===== src/rtl/pipeline_hazard_ctrl_pkg.sv =====
// Shared definitions for the ID-stage hazard controller.
// Contents: FSM state encoding, register-zero constant, default mult/div latency.
package pipeline_hazard_ctrl_pkg;

  typedef enum logic [1:0] {
    StRun      = 2'd0,
    StLdStall  = 2'd1,
    StMdWait   = 2'd2,
    StExcEntry = 2'd3
  } state_e;

  localparam logic [4:0]  RegZero          = 5'd0;
  localparam int unsigned MuldivLatDefault = 4;

endpackage


===== src/rtl/pipeline_hazard_ctrl_busy_cnt.sv =====
// muldiv_busy_cnt: tracks how long the mult/div unit stays occupied.
// Ports:
//   clk_i    - clock, rising edge
//   rst_ni   - asynchronous active-low reset
//   start_i  - a mult/div is launched this cycle (reloads the counter)
//   busy_o   - unit occupied
//   done_o   - last busy cycle: busy_o drops after this edge unless reloaded
module muldiv_busy_cnt
  import pipeline_hazard_ctrl_pkg::*;
#(
  parameter int unsigned MULDIV_LAT = MuldivLatDefault,
  parameter int unsigned CNT_W      = 4
) (
  input  logic clk_i,
  input  logic rst_ni,
  input  logic start_i,
  output logic busy_o,
  output logic done_o
);

  localparam logic [CNT_W-1:0] LoadVal = CNT_W'(MULDIV_LAT - 1);

  logic [CNT_W-1:0] cnt_q, cnt_d;
  logic             busy_q, busy_d;

  always_comb begin
    cnt_d  = cnt_q;
    busy_d = busy_q;
    if (start_i) begin
      cnt_d  = LoadVal;
      busy_d = 1'b1;
    end else if (busy_q) begin
      // Busy stays up for the cycle in which the counter reads zero.
      if (cnt_q == '0) begin
        busy_d = 1'b0;
      end else begin
        cnt_d = cnt_q - CNT_W'(1);
      end
    end
  end

  always_ff @(posedge clk_i or negedge rst_ni) begin
    if (!rst_ni) begin
      cnt_q  <= '0;
      busy_q <= 1'b0;
    end else begin
      cnt_q  <= cnt_d;
      busy_q <= busy_d;
    end
  end

  assign busy_o = busy_q;
  assign done_o = busy_q && (cnt_q == '0) && !start_i;

endmodule


===== src/rtl/pipeline_hazard_ctrl.sv =====
// pipeline_hazard_ctrl: ID-stage sequencer for PC, IF/ID and ID/EX.
// Handles load-use stalls, mult/div occupancy stalls, branch/jump flushes and
// exception/interrupt entry.
// Ports:
//   clk, reset (async, active-low)
//   ID_rs, ID_rt, ID_uses_rt, ID_is_muldiv   - ID instruction info
//   EX_MemRead, EX_rt                         - load in EX
//   muldiv_start                              - EX launches mult/div
//   jump_ID, branch_taken_EX, irq, exc        - control-flow events
//   irq_ack, PC_write, IF_ID_write, IF_ID_flush, IF_ID_pre_flush,
//   ID_EX_flush, pc_sel_exc, muldiv_busy      - pipeline controls
module pipeline_hazard_ctrl
  import pipeline_hazard_ctrl_pkg::*;
#(
  parameter int unsigned MULDIV_LAT = MuldivLatDefault,
  parameter int unsigned CNT_W      = 4
) (
  input  logic       clk,
  input  logic       reset,
  input  logic [4:0] ID_rs,
  input  logic [4:0] ID_rt,
  input  logic       ID_uses_rt,
  input  logic       ID_is_muldiv,
  input  logic       EX_MemRead,
  input  logic [4:0] EX_rt,
  input  logic       muldiv_start,
  input  logic       jump_ID,
  input  logic       branch_taken_EX,
  input  logic       irq,
  input  logic       exc,
  output logic       irq_ack,
  output logic       PC_write,
  output logic       IF_ID_write,
  output logic       IF_ID_flush,
  output logic       IF_ID_pre_flush,
  output logic       ID_EX_flush,
  output logic       pc_sel_exc,
  output logic       muldiv_busy
);

  state_e state_q, state_d;
  logic   irq_ack_q, irq_ack_d;
  logic   irq_seen_q, irq_seen_d;
  logic   pre_q;
  logic   wr_prev_q;
  logic   muldiv_done;
  logic   load_use, md_stall, irq_ok;

  muldiv_busy_cnt #(
    .MULDIV_LAT(MULDIV_LAT),
    .CNT_W     (CNT_W)
  ) u_busy_cnt (
    .clk_i  (clk),
    .rst_ni (reset),
    .start_i(muldiv_start),
    .busy_o (muldiv_busy),
    .done_o (muldiv_done)
  );

  assign load_use = EX_MemRead && (EX_rt != RegZero) &&
                    ((EX_rt == ID_rs) || (ID_uses_rt && (EX_rt == ID_rt)));
  // Once in MD_WAIT the held instruction is known to be mult/div-class.
  assign md_stall = muldiv_busy && (ID_is_muldiv || (state_q == StMdWait));
  // One acceptance per irq level; interrupts wait for a clean RUN cycle.
  assign irq_ok   = irq && !irq_seen_q && (state_q == StRun);

  always_comb begin
    state_d         = StRun;
    irq_ack_d       = 1'b0;
    PC_write        = 1'b1;
    IF_ID_write     = 1'b1;
    IF_ID_flush     = 1'b0;
    IF_ID_pre_flush = 1'b0;
    ID_EX_flush     = 1'b0;
    pc_sel_exc      = 1'b0;
    if (state_q == StExcEntry) begin
      pc_sel_exc      = 1'b1;
      IF_ID_flush     = 1'b1;
      ID_EX_flush     = 1'b1;
      IF_ID_pre_flush = pre_q;
    end else if (exc) begin
      state_d = StExcEntry;
    end else if (branch_taken_EX) begin
      IF_ID_flush = 1'b1;
      ID_EX_flush = 1'b1;
    end else if (irq_ok) begin
      state_d   = StExcEntry;
      irq_ack_d = 1'b1;
    end else if (jump_ID) begin
      IF_ID_flush = 1'b1;
    end else if (md_stall) begin
      PC_write    = 1'b0;
      IF_ID_write = 1'b0;
      ID_EX_flush = 1'b1;
      // Leave on the last busy cycle so the first free cycle is already RUN.
      state_d     = muldiv_done ? StRun : StMdWait;
    end else if (load_use && (state_q == StRun)) begin
      PC_write    = 1'b0;
      IF_ID_write = 1'b0;
      ID_EX_flush = 1'b1;
      state_d     = StLdStall;
    end
  end

  always_comb begin
    irq_seen_d = irq_seen_q;
    if (irq_ack_d) begin
      irq_seen_d = 1'b1;
    end else if ((state_q == StRun) && !irq) begin
      irq_seen_d = 1'b0;
    end
  end

  always_ff @(posedge clk or negedge reset) begin
    if (!reset) begin
      state_q    <= StRun;
      irq_ack_q  <= 1'b0;
      irq_seen_q <= 1'b0;
      pre_q      <= 1'b0;
      wr_prev_q  <= 1'b1;
    end else begin
      state_q    <= state_d;
      irq_ack_q  <= irq_ack_d;
      irq_seen_q <= irq_seen_d;
      // Return PC must back up one more slot if ID was being held.
      pre_q      <= (state_q == StLdStall) || (state_q == StMdWait) || !wr_prev_q;
      wr_prev_q  <= IF_ID_write;
    end
  end

  assign irq_ack = irq_ack_q;

endmodule


===== config.mk =====
export PLATFORM = asap7
export DESIGN_NAME = pipeline_hazard_ctrl
export DESIGN_NICKNAME = d
export VERILOG_FILES = /design/src/rtl/pipeline_hazard_ctrl_pkg.sv /design/src/rtl/pipeline_hazard_ctrl_busy_cnt.sv /design/src/rtl/pipeline_hazard_ctrl.sv
export SDC_FILE = /design/constraint.sdc
export NUM_CORES = 1
export LEC_CHECK = 0
export ABC_AREA = 1
export BUFFER_PORTS_ARGS = -buffer_cell BUFx2_ASAP7_75t_R
export CORE_MARGIN = 1.2
export CORE_UTILIZATION = 56
export CORNER = BC
export CTS_CLUSTER_SIZE = 28
export DETAILED_ROUTE_END_ITERATION = 10
export PLACE_DENSITY = 0.85
export SLEW_MARGIN = 20
export SYNTH_ARGS = -nofsm -noshare
export SYNTH_HDL_FRONTEND = slang
export SYNTH_HIERARCHICAL = 1
export SYNTH_MINIMUM_KEEP_SIZE = 0
export SYNTH_SLANG_ARGS = --single-unit

===== constraint.sdc =====
# times in ps, capacitances in fF
create_clock -name clk -period 290 [get_ports clk]
set_input_delay 29 -clock clk [delete_from_list [all_inputs] [get_ports clk]]
set_output_delay 29 -clock clk [all_outputs]
set_load 5 [all_outputs]

# After elaboration in Yosys (flattened, before gate mapping)
# Cells that the tools add are included.
# Widths: inputs -> output; s select.
# totals
reg_bits,11
latch_bits,0
ramBits,0
mem_bits_ro,0
in_bits,25
output_inout_bits,8
elab_cells,79
memories,0
# op_classes
add_sub_neg,1
mul,0
div_mod_pow,0
order_cmp,0
eq_ne,6
n_shift,0
n_mux,41
bitwise,0
reduce_logical,24
# op_table
cell,count
$mux 1,31
$mux 2,7
$mux 4,3
$eq 5x5->1,2
$logic_and 1x1->1,10
$reduce_bool 5->1,1
$eq 2x2->1 const B,2
$logic_not 1->1,4
$logic_not 4->1,1
$logic_or 1x1->1,4
$reduce_bool 2->1,2
$sub 4x1->4 const B,1
$eq 2x1->1 const B,1
$logic_not 2->1,1
$ne 2x2->1 const B,1
$reduce_and 2->1,1

# Depth between registers and ports, before layout
# Gate-level depths: netlist of run 1.
# logic_depth
depth_word,12
mapped_depth,8
mapped_depth_nobuf,7

# Modules after synthesis
# The synthesis of run 1 kept the hierarchy.
# by_module_without_submodules
module,n_inst,cells_each,area_each_um2,seq_area_each_um2
pipeline_hazard_ctrl,1,64,8.413,2.274
muldiv_busy_cnt,1,37,5.380,1.895

# Worst setup path before layout of run 1
# No wires, ideal clock.
# synth_path
path_type,flip-flop to output port
startpoint,register state_q[1]
endpoint,output PC_write
arrival_time_ps,158.0
required_time_ps,261.0
slack_ps,103.0
path_stages_with_launch,8
path_buffers,1
cell_sequence,DFFASRHQNx1 -> AND2x2 -> AND3x4 -> NOR2x1 -> OAI21x1 -> INVx2 -> NAND2x2 -> BUFx2
# synth_via
elab_chain_len,9
word_cells_on_any_way,14
cone_classes,eq/ne (2); mux (7); reduce/logical (5)
# synth_rtl
element,line_no,rtl
"start, declared",pipeline_hazard_ctrl.sv:41,"state_e state_q, state_d;"
"start signal, assigned",pipeline_hazard_ctrl.sv:116,state_q <= StRun;
"start signal, assigned",pipeline_hazard_ctrl.sv:122,state_q <= state_d;
$logic_not 2->1 or $eq 2x2->1 (tied branches),"pipeline_hazard_ctrl.sv:65, pipeline_hazard_ctrl.sv:97, pipeline_hazard_ctrl.sv:63",
$logic_and 1x1->1 or $logic_or 1x1->1 (tied branches),"pipeline_hazard_ctrl.sv:97, pipeline_hazard_ctrl.sv:63",
$mux 1 or $logic_and 1x1->1 (tied branches),--,
$mux 1 (5 in a row),--,
$mux 1 *,--,
"end, declared",pipeline_hazard_ctrl.sv:32,"output logic PC_write,"
# Mark *: on every way between the ends. The rest lies on a longest branch, timed or not.

# Worst setup path after layout of run 1
# layout_path
startpoint,register state_q[0]
endpoint,output IF_ID_write
# layout_via
elab_chain_len,9
word_cells_on_any_way,14
cone_classes,eq/ne (2); mux (7); reduce/logical (5)
# layout_rtl
element,line_no,rtl
$logic_not 2->1 or $eq 2x2->1 (tied branches),"pipeline_hazard_ctrl.sv:65, pipeline_hazard_ctrl.sv:97, pipeline_hazard_ctrl.sv:63",
$logic_and 1x1->1 or $logic_or 1x1->1 (tied branches),"pipeline_hazard_ctrl.sv:97, pipeline_hazard_ctrl.sv:63",
$mux 1 or $logic_and 1x1->1 (tied branches),"pipeline_hazard_ctrl.sv:97, pipeline_hazard_ctrl.sv:63",
$mux 1,pipeline_hazard_ctrl.sv:91,end else if (md_stall) begin
$mux 1,pipeline_hazard_ctrl.sv:89,end else if (jump_ID) begin
$mux 1,pipeline_hazard_ctrl.sv:86,end else if (irq_ok) begin
$mux 1,pipeline_hazard_ctrl.sv:83,end else if (branch_taken_EX) begin
$mux 1,pipeline_hazard_ctrl.sv:81,end else if (exc) begin
$mux 1 *,pipeline_hazard_ctrl.sv:76,if (state_q == StExcEntry) begin
"end, declared",pipeline_hazard_ctrl.sv:33,"output logic IF_ID_write,"
# Marks and branches as above.

==> results.yml, run 1 <==
detailed_routing:
  wl_m2_um: 87
  post_drt_wl_per_cell_um: 1.455
  drc: 0
  route.m4.wl_um: 25
  routed-wl-m3_um: 119
  top_layer: "M5"
  vias: 970
  routed_wl_um: 259
  viasPerCell: 5.449
  dr.pass1.iters: 2
  ant_nets: 0
  drt_iter0_drc: 18
clock_tree:
  clkSinkCount: 11
  cts.path.max_buffers: 2
  numCtsBuffers: 3
  postCtsSetupRepairBufs: 0
  root_buffer: "BUFx2"
  clk_latency_ps: 30
  cts_htree_levels: 1
  path_clk_slew_ps: 15
  cts_tree: "built"
power:
  finalPower_uw: 245.2
  p_per_area_nw_per_um2: 14000
  p_leak_nw: 10.07
  vdd_drop_max_uv: 7711
global_route:
  grt_pass1_vias: 1066
  overflow: 0
  grtUsageTotal_pct: 6.818
  grt_pass1_wl_um: 449
  grt_max_degree: 12
layout:
  seq_area_um2: 4.170
  layout-drive-gt1-share_pct: 43.06
  multiInputGateArea_um2: 8.413
  n_fill_cell: 131
  fin_area_um2: 17.51
  syn_to_final_growth_pct: 26.95
  n_antenna_cell: 0
  finalNetCount: 170
sta:
  fin_crit_sh_pct: 76.53
  period_needed_ps: 221.9
  finalSetupViolCount: 0
  finalSetupTns_ps: 0
  whs_ps: 7.726
  grt_setup_unrepaired: "false"
  hold_violations: 0
  clock_skew_ps: 1.751
  worst_slew_pin_slew_ps: 59.32
  max_freq_ghz: 4.506
  final.setup.worst_slack_ps: 68.08
  drv_slew: 0
  slew_headroom_pct: 81.46
die:
  rows: 17
  start_util_pct: 61.15
  ios: 33
  fp.dieArea_um2: 54.20
  die_h_um: 7.362
  coreArea_um2: 22.56
  dieWidth_um: 7.362
critical_path:
  rrSetupSlack_ps: 129
  crit_required_ps: 261
  critical_path_class: "reg -> out"
  critPathCapture: "IF_ID_write"
  r2r_end: "state_q[1]$_DFF_PN0_"
  crit_path_max_incr_delay_ps: 54
  cp_cell_sequence: "AND2x2 > AND3x4 > NOR2x1 > OAI21x1 > INVx2 > NAND2x2 > BUFx2"
  critPathLaunchType: "flop"
  r2r_start: "u_busy_cnt/cnt_q[0]$_DFFE_PN0P_"
  critPathLaunch: "state_q[0]$_DFF_PN0_"
  worstRegToRegCells: 6
  worst_setup_path_end_kind: "output port"
  critPathArrivalTime_ps: 193
  cpMaxStageDelayCell: "DFFASRHQNx1"
  critPathMaxFanout: 5
synth:
  syn_area_um2: 13.79
  synth_top_area_share_pct: 30.23
  ys.warnings.count: 33
  synth_top_area_cell: "DFFASRHQNx1"
  async_flop_share_pct: 100.0
  ys_seq_area_share_pct: 30.23
  synth_cell_types: 28
  ys_seq_elements: 11
  ys.flop_type: "DFFASRHQNx1"
  syn_avg_cell_area_um2: 0.1366
  netlist_instances: 101
  synthTopCellsByCount: "INVx1 (13), DFFASRHQNx1 (11), NOR2x1 (11), AO21x1 (7), OAI21x1 (7)"
  synth_most_common_cell: "INVx1"
  ys_top_cells_by_area: "DFFASRHQNx1 (30%), NOR2x1 (7.0%), XOR2x1 (6.3%)"
placed_design:
  dp_slack_ps: 102.3
  gp_congestion: 0.5006
  hpwl_um: 234.9
  postPlaceCellArea_um2: 17.15
  portBuffers: 32
worst_hold_path:
  min_path_type: "in -> reg"
run_status:
  status: "completed"
job:
  cap_violations: 0
-- logic make-up after synthesis --
group | Yosys count | share of synthesized area, %
flops | 11 | 30.23
simple gates | 39 | 33.09
buf+inv | 19 | 8.140
xor+xnor | 11 | 13.32
compound gates | 19 | 14.59
other cells | 2 | 0.6342
-- worst min-delay path by stage --
stage | from | endpoint | cells after the start | slack, ps
final | branch_taken_EX | state_q[0]$_DFF_PN0_ | 2 | 8
after global placement | reset | u_busy_cnt/cnt_q[0]$_DFFE_PN0P_ | 1 | 33
after detailed placement | reset | u_busy_cnt/cnt_q[0]$_DFFE_PN0P_ | 1 | 34
after CTS | branch_taken_EX | state_q[0]$_DFF_PN0_ | 2 | 8
after floorplan | reset | wr_prev_q$_DFF_PN1_ | 0 | 3
after global routing | branch_taken_EX | state_q[0]$_DFF_PN0_ | 2 | 6
-- final cells by class --
class	instances	share of cell area, %
multi-input cells	69	48.04
flip-flops and latches	11	23.81
repair buffers	33	13.74
well taps	34	5.662
inverters	16	4.330
tie cells	11	2.748
clock buffers	4	1.665
-- metrics by stage --
step | util [%] | instances
final | 77.63 | 178
after global routing | 77.63 | 178
after CTS | 77.63 | 178
after detailed placement | 76.02 | 173
after global placement | 76.02 | 173
after floorplan | - | 110
-- report_power, final --
part / leakage, nW / internal, mW / switching, mW / total (mW)
Sequential: 1.27 / 0.0642 / 0.0226 / 0.0868
Clock: 0.174 / 0.0183 / 0.0191 / 0.0374
Combinational: 8.63 / 0.0555 / 0.0656 / 0.121
-- state kept, by name (all words and copies together), names as in the netlist --
| signal | flops |
|---|---|
| u_busy_cnt/busy_o | 1 |
| wr_prev_q | 1 |
| pre_q | 1 |
| irq_ack | 1 |
| irq_seen_q | 1 |
| state_q | 2 |
| u_busy_cnt/cnt_q | 4 |
-- layer usage --
| metal | vias up | track usage, % |
|---|---|---|
| M1 | 380 | - |
| M2 | 509 | 13.97 |
| M3 | 55 | 12.74 |
| M4 | 26 | 2.494 |
| M5 | 0 | 4.377 |
| M6 | 0 | 0 |
| M7 | - | 0 |
-- critical path, delay by kind of cell (launching register included) --
family	cells	cell delay [ps]
AND/OR/NAND/NOR	4	63
flip-flops	1	54
buffers and inverters	2	30
AO/OA/AOI/OAI	1	13
-- placed cells by master, fill, tap and decap left out, drive strengths merged --
cell	count
OR3	2
NAND3	5
OAI21	7
DFFASRHQN	11
BUF	37
AOI21	5
TIEHI	11
XOR2	10
XNOR2	1
NOR2	13
AND3	4
INV	16
AO21	7
AND2	5
NAND2	7
OR4	1
OR2	2
-- timing repair --
item / 4_1_cts / 5_1_grt
hold endpoints to repair: 10 / 0
hold buffers: 1 / 0
resized for setup: 0 / 0
Note: power is estimated with default switching activity, not from simulation.
==> run 2, diff against run 1 <==
--- a/config.mk
+++ b/config.mk
@@ -8,11 +8,11 @@
 export ABC_AREA = 1
 export BUFFER_PORTS_ARGS = -buffer_cell BUFx2_ASAP7_75t_R
 export CORE_MARGIN = 1.2
-export CORE_UTILIZATION = 56
+export CORE_UTILIZATION = 52
 export CORNER = BC
 export CTS_CLUSTER_SIZE = 28
 export DETAILED_ROUTE_END_ITERATION = 10
-export PLACE_DENSITY = 0.85
+export PLACE_DENSITY = 0.8
 export SLEW_MARGIN = 20
 export SYNTH_ARGS = -nofsm -noshare
 export SYNTH_HDL_FRONTEND = slang
==> constraint.sdc (replaced) <==
# times in ps, capacitances in fF
create_clock -name clk -period 210 [get_ports clk]
set_input_delay 21 -clock clk [delete_from_list [all_inputs] [get_ports clk]]
set_output_delay 21 -clock clk [all_outputs]
set_load 5 [all_outputs]
==> run 2 against run 1 <==
Power is 52% higher. Worst hold slack worse by 7.1 ps. Die area is 5.2% higher. Routed wire length is 4.6% lower. Sequential share of layout area is 0.73 points lower. Register-to-register slack worse by 76 ps. Cell area is 3.2% higher. Non-clock buffer count is 4 higher. Critical endpoint unchanged. Largest power group unchanged.
==> results.yml, run 2 (synthesized netlist as in run 1, its figures left out) <==
sta:
  max_freq_ghz: 4.890
  hold_violations: 0
  fin_crit_sh_pct: 97.39
  grt_setup_unrepaired: "true"
  clock_skew_ps: 2.217
  period_needed_ps: 204.5
  finalSetupViolCount: 0
  worst_slew_pin_slew_ps: 60.85
  drv_slew: 0
  slew_headroom_pct: 80.99
  finalSetupTns_ps: 0
critical_path:
  r2r_start: "u_busy_cnt/cnt_q[1]$_DFFE_PN0P_"
  critical_path_class: "reg -> out"
  critPathLaunch: "state_q[1]$_DFF_PN0_"
  critPathCapture: "IF_ID_write"
  rrSetupSlack_ps: 53
  crit_path_max_incr_delay_ps: 50
  worstRegToRegCells: 6
  cp_cell_sequence: "AND2x2 > AND3x4 > NOR2x1 > OAI21x1 > INVx2 > NAND2x2 > BUFx2"
  r2r_end: "state_q[1]$_DFF_PN0_"
  worst_setup_path_end_kind: "output port"
  critPathArrivalTime_ps: 184
  critPathMaxFanout: 5
  critPathLaunchType: "flop"
  cpMaxStageDelayCell: "DFFASRHQNx1"
  crit_required_ps: 189
layout:
  reg.largest.list: "u_busy_cnt/cnt_q (4), state_q (2)"
  largest_reg_flops: 4
  layout-drive-gt1-share_pct: 44.59
  final_common_cell: "BUFx2"
  post-route-util_pct: 73.23
  n_fill_cell: 154
  layout_common_cells: "BUFx2 (37), INVx1 (13), NOR2x1 (11), DFFASRHQNx1 (11), TIEHIx1 (11)"
  syn_to_final_growth_pct: 30.97
  n_antenna_cell: 0
  seq_area_um2: 4.170
  finalNetCount: 174
  multiInputGateArea_um2: 8.413
  largest_register: "u_busy_cnt/cnt_q"
die:
  fp.dieArea_um2: 57.00
  dieWidth_um: 7.550
  rows: 18
  die_h_um: 7.550
  start_util_pct: 55.91
  ios: 33
  coreArea_um2: 24.67
clock_tree:
  cts_tree: "built"
  root_buffer: "BUFx2"
  numCtsBuffers: 3
  cts.path.max_buffers: 2
  path_clk_slew_ps: 18
  clk_latency_ps: 30
  clkSinkCount: 11
  cts_htree_levels: 1
power:
  vdd_drop_max_uv: 9800
  p_per_area_nw_per_um2: 20640
  p_leak_nw: 10.50
global_route:
  grt_pass1_wl_um: 430
  grt_max_degree: 12
  grtUsageTotal_pct: 5.929
  overflow: 0
  grt_pass1_vias: 1012
detailed_routing:
  viasPerCell: 5.299
  ant_nets: 0
  vias: 975
  dr.pass1.iters: 2
  post_drt_wl_per_cell_um: 1.342
  drc: 0
  drt_iter0_drc: 33
  routed_wl_um: 247
run_status:
  status: "completed"
placed_design:
  portBuffers: 32
  hpwl_um: 211
  gp_congestion: 0.4944
worst_hold_path:
  min_path_type: "in -> async"
job:
  cap_violations: 0
==> run 2: cell count changes in the layout (fill, tap and decap cells not counted), sizes merged <==
| cell | delta |
|---|---|
| BUF | +4 |
==> run 2: worst min-delay path by stage <==
stage / startpoint / to / slack (ps) / cells past startpoint
6_report: reset / u_busy_cnt/cnt_q[1]$_DFFE_PN0P_ / 0.6 / 2
5_1_grt: reset / irq_seen_q$_DFFE_PN0P_ / 0.7 / 2
4_1_cts: reset / u_busy_cnt/cnt_q[0]$_DFFE_PN0P_ / 2 / 2
3_5_place_dp: reset / u_busy_cnt/cnt_q[0]$_DFFE_PN0P_ / 26 / 1
3_3_place_gp: reset / u_busy_cnt/cnt_q[0]$_DFFE_PN0P_ / 26 / 1
2_1_floorplan: reset / wr_prev_q$_DFF_PN1_ / -5 / 0
==> run 2: what timing repair did <==
action,4_1_cts,5_1_grt
setup buffers,2,0
endpoints found under the hold margin,12,0
resized for setup,0,0
endpoints found under the setup margin,2,2
hold buffers,2,0
pin swaps,0,1
cloned,0,0
==> run 2: worst max-delay path: cells and delay by family (launching register included) <==
family | cells | cell delay (ps)
simple gates | 4 | 59
flops | 1 | 50
buf+inv | 2 | 29
compound gates | 1 | 12
==> run 2: layout make-up <==
type	instances	share of cell area, %
Clock buffer	4	2.502
Inverter	16	4.197
Multi-Input combinational cell	69	46.57
Sequential cell	11	23.08
Tap cell	36	5.811
Tie cell	11	2.663
Timing Repair Buffer	37	15.17
==> run 2: routing by layer <==
metal	GRT usage, %	routed length (µm)	vias up
M1	-	-	387
M2	11.45	80	499
M3	10.98	112	65
M4	2.369	28	24
M5	4.562	25	0
M6	0	0	0
M7	0	0	-
==> run 2: through the flow <==
stage          setup slack (ps)  area, µm²  power, mW  instances  hold WS [ps]
6_report                  5.480      18.06     0.3729        184        0.6018
5_1_grt                  -1.350      18.06     0.3877        184        0.6795
4_1_cts                   6.390      18.06     0.3735        184         1.671
3_5_place_dp              35.04      17.29     0.2898        176         25.64
3_3_place_gp              36.57      17.29     0.2878        176         25.69
2_1_floorplan             31.01      14.19     0.2648        110        -4.792
==> run 2: power by group <==
part           switching (mW)  internal [mW]  total, mW
registers              0.0247         0.0884      0.113
logic                  0.0972         0.0820      0.179
clock network          0.0294         0.0511     0.0805
total                   0.151          0.222      0.373
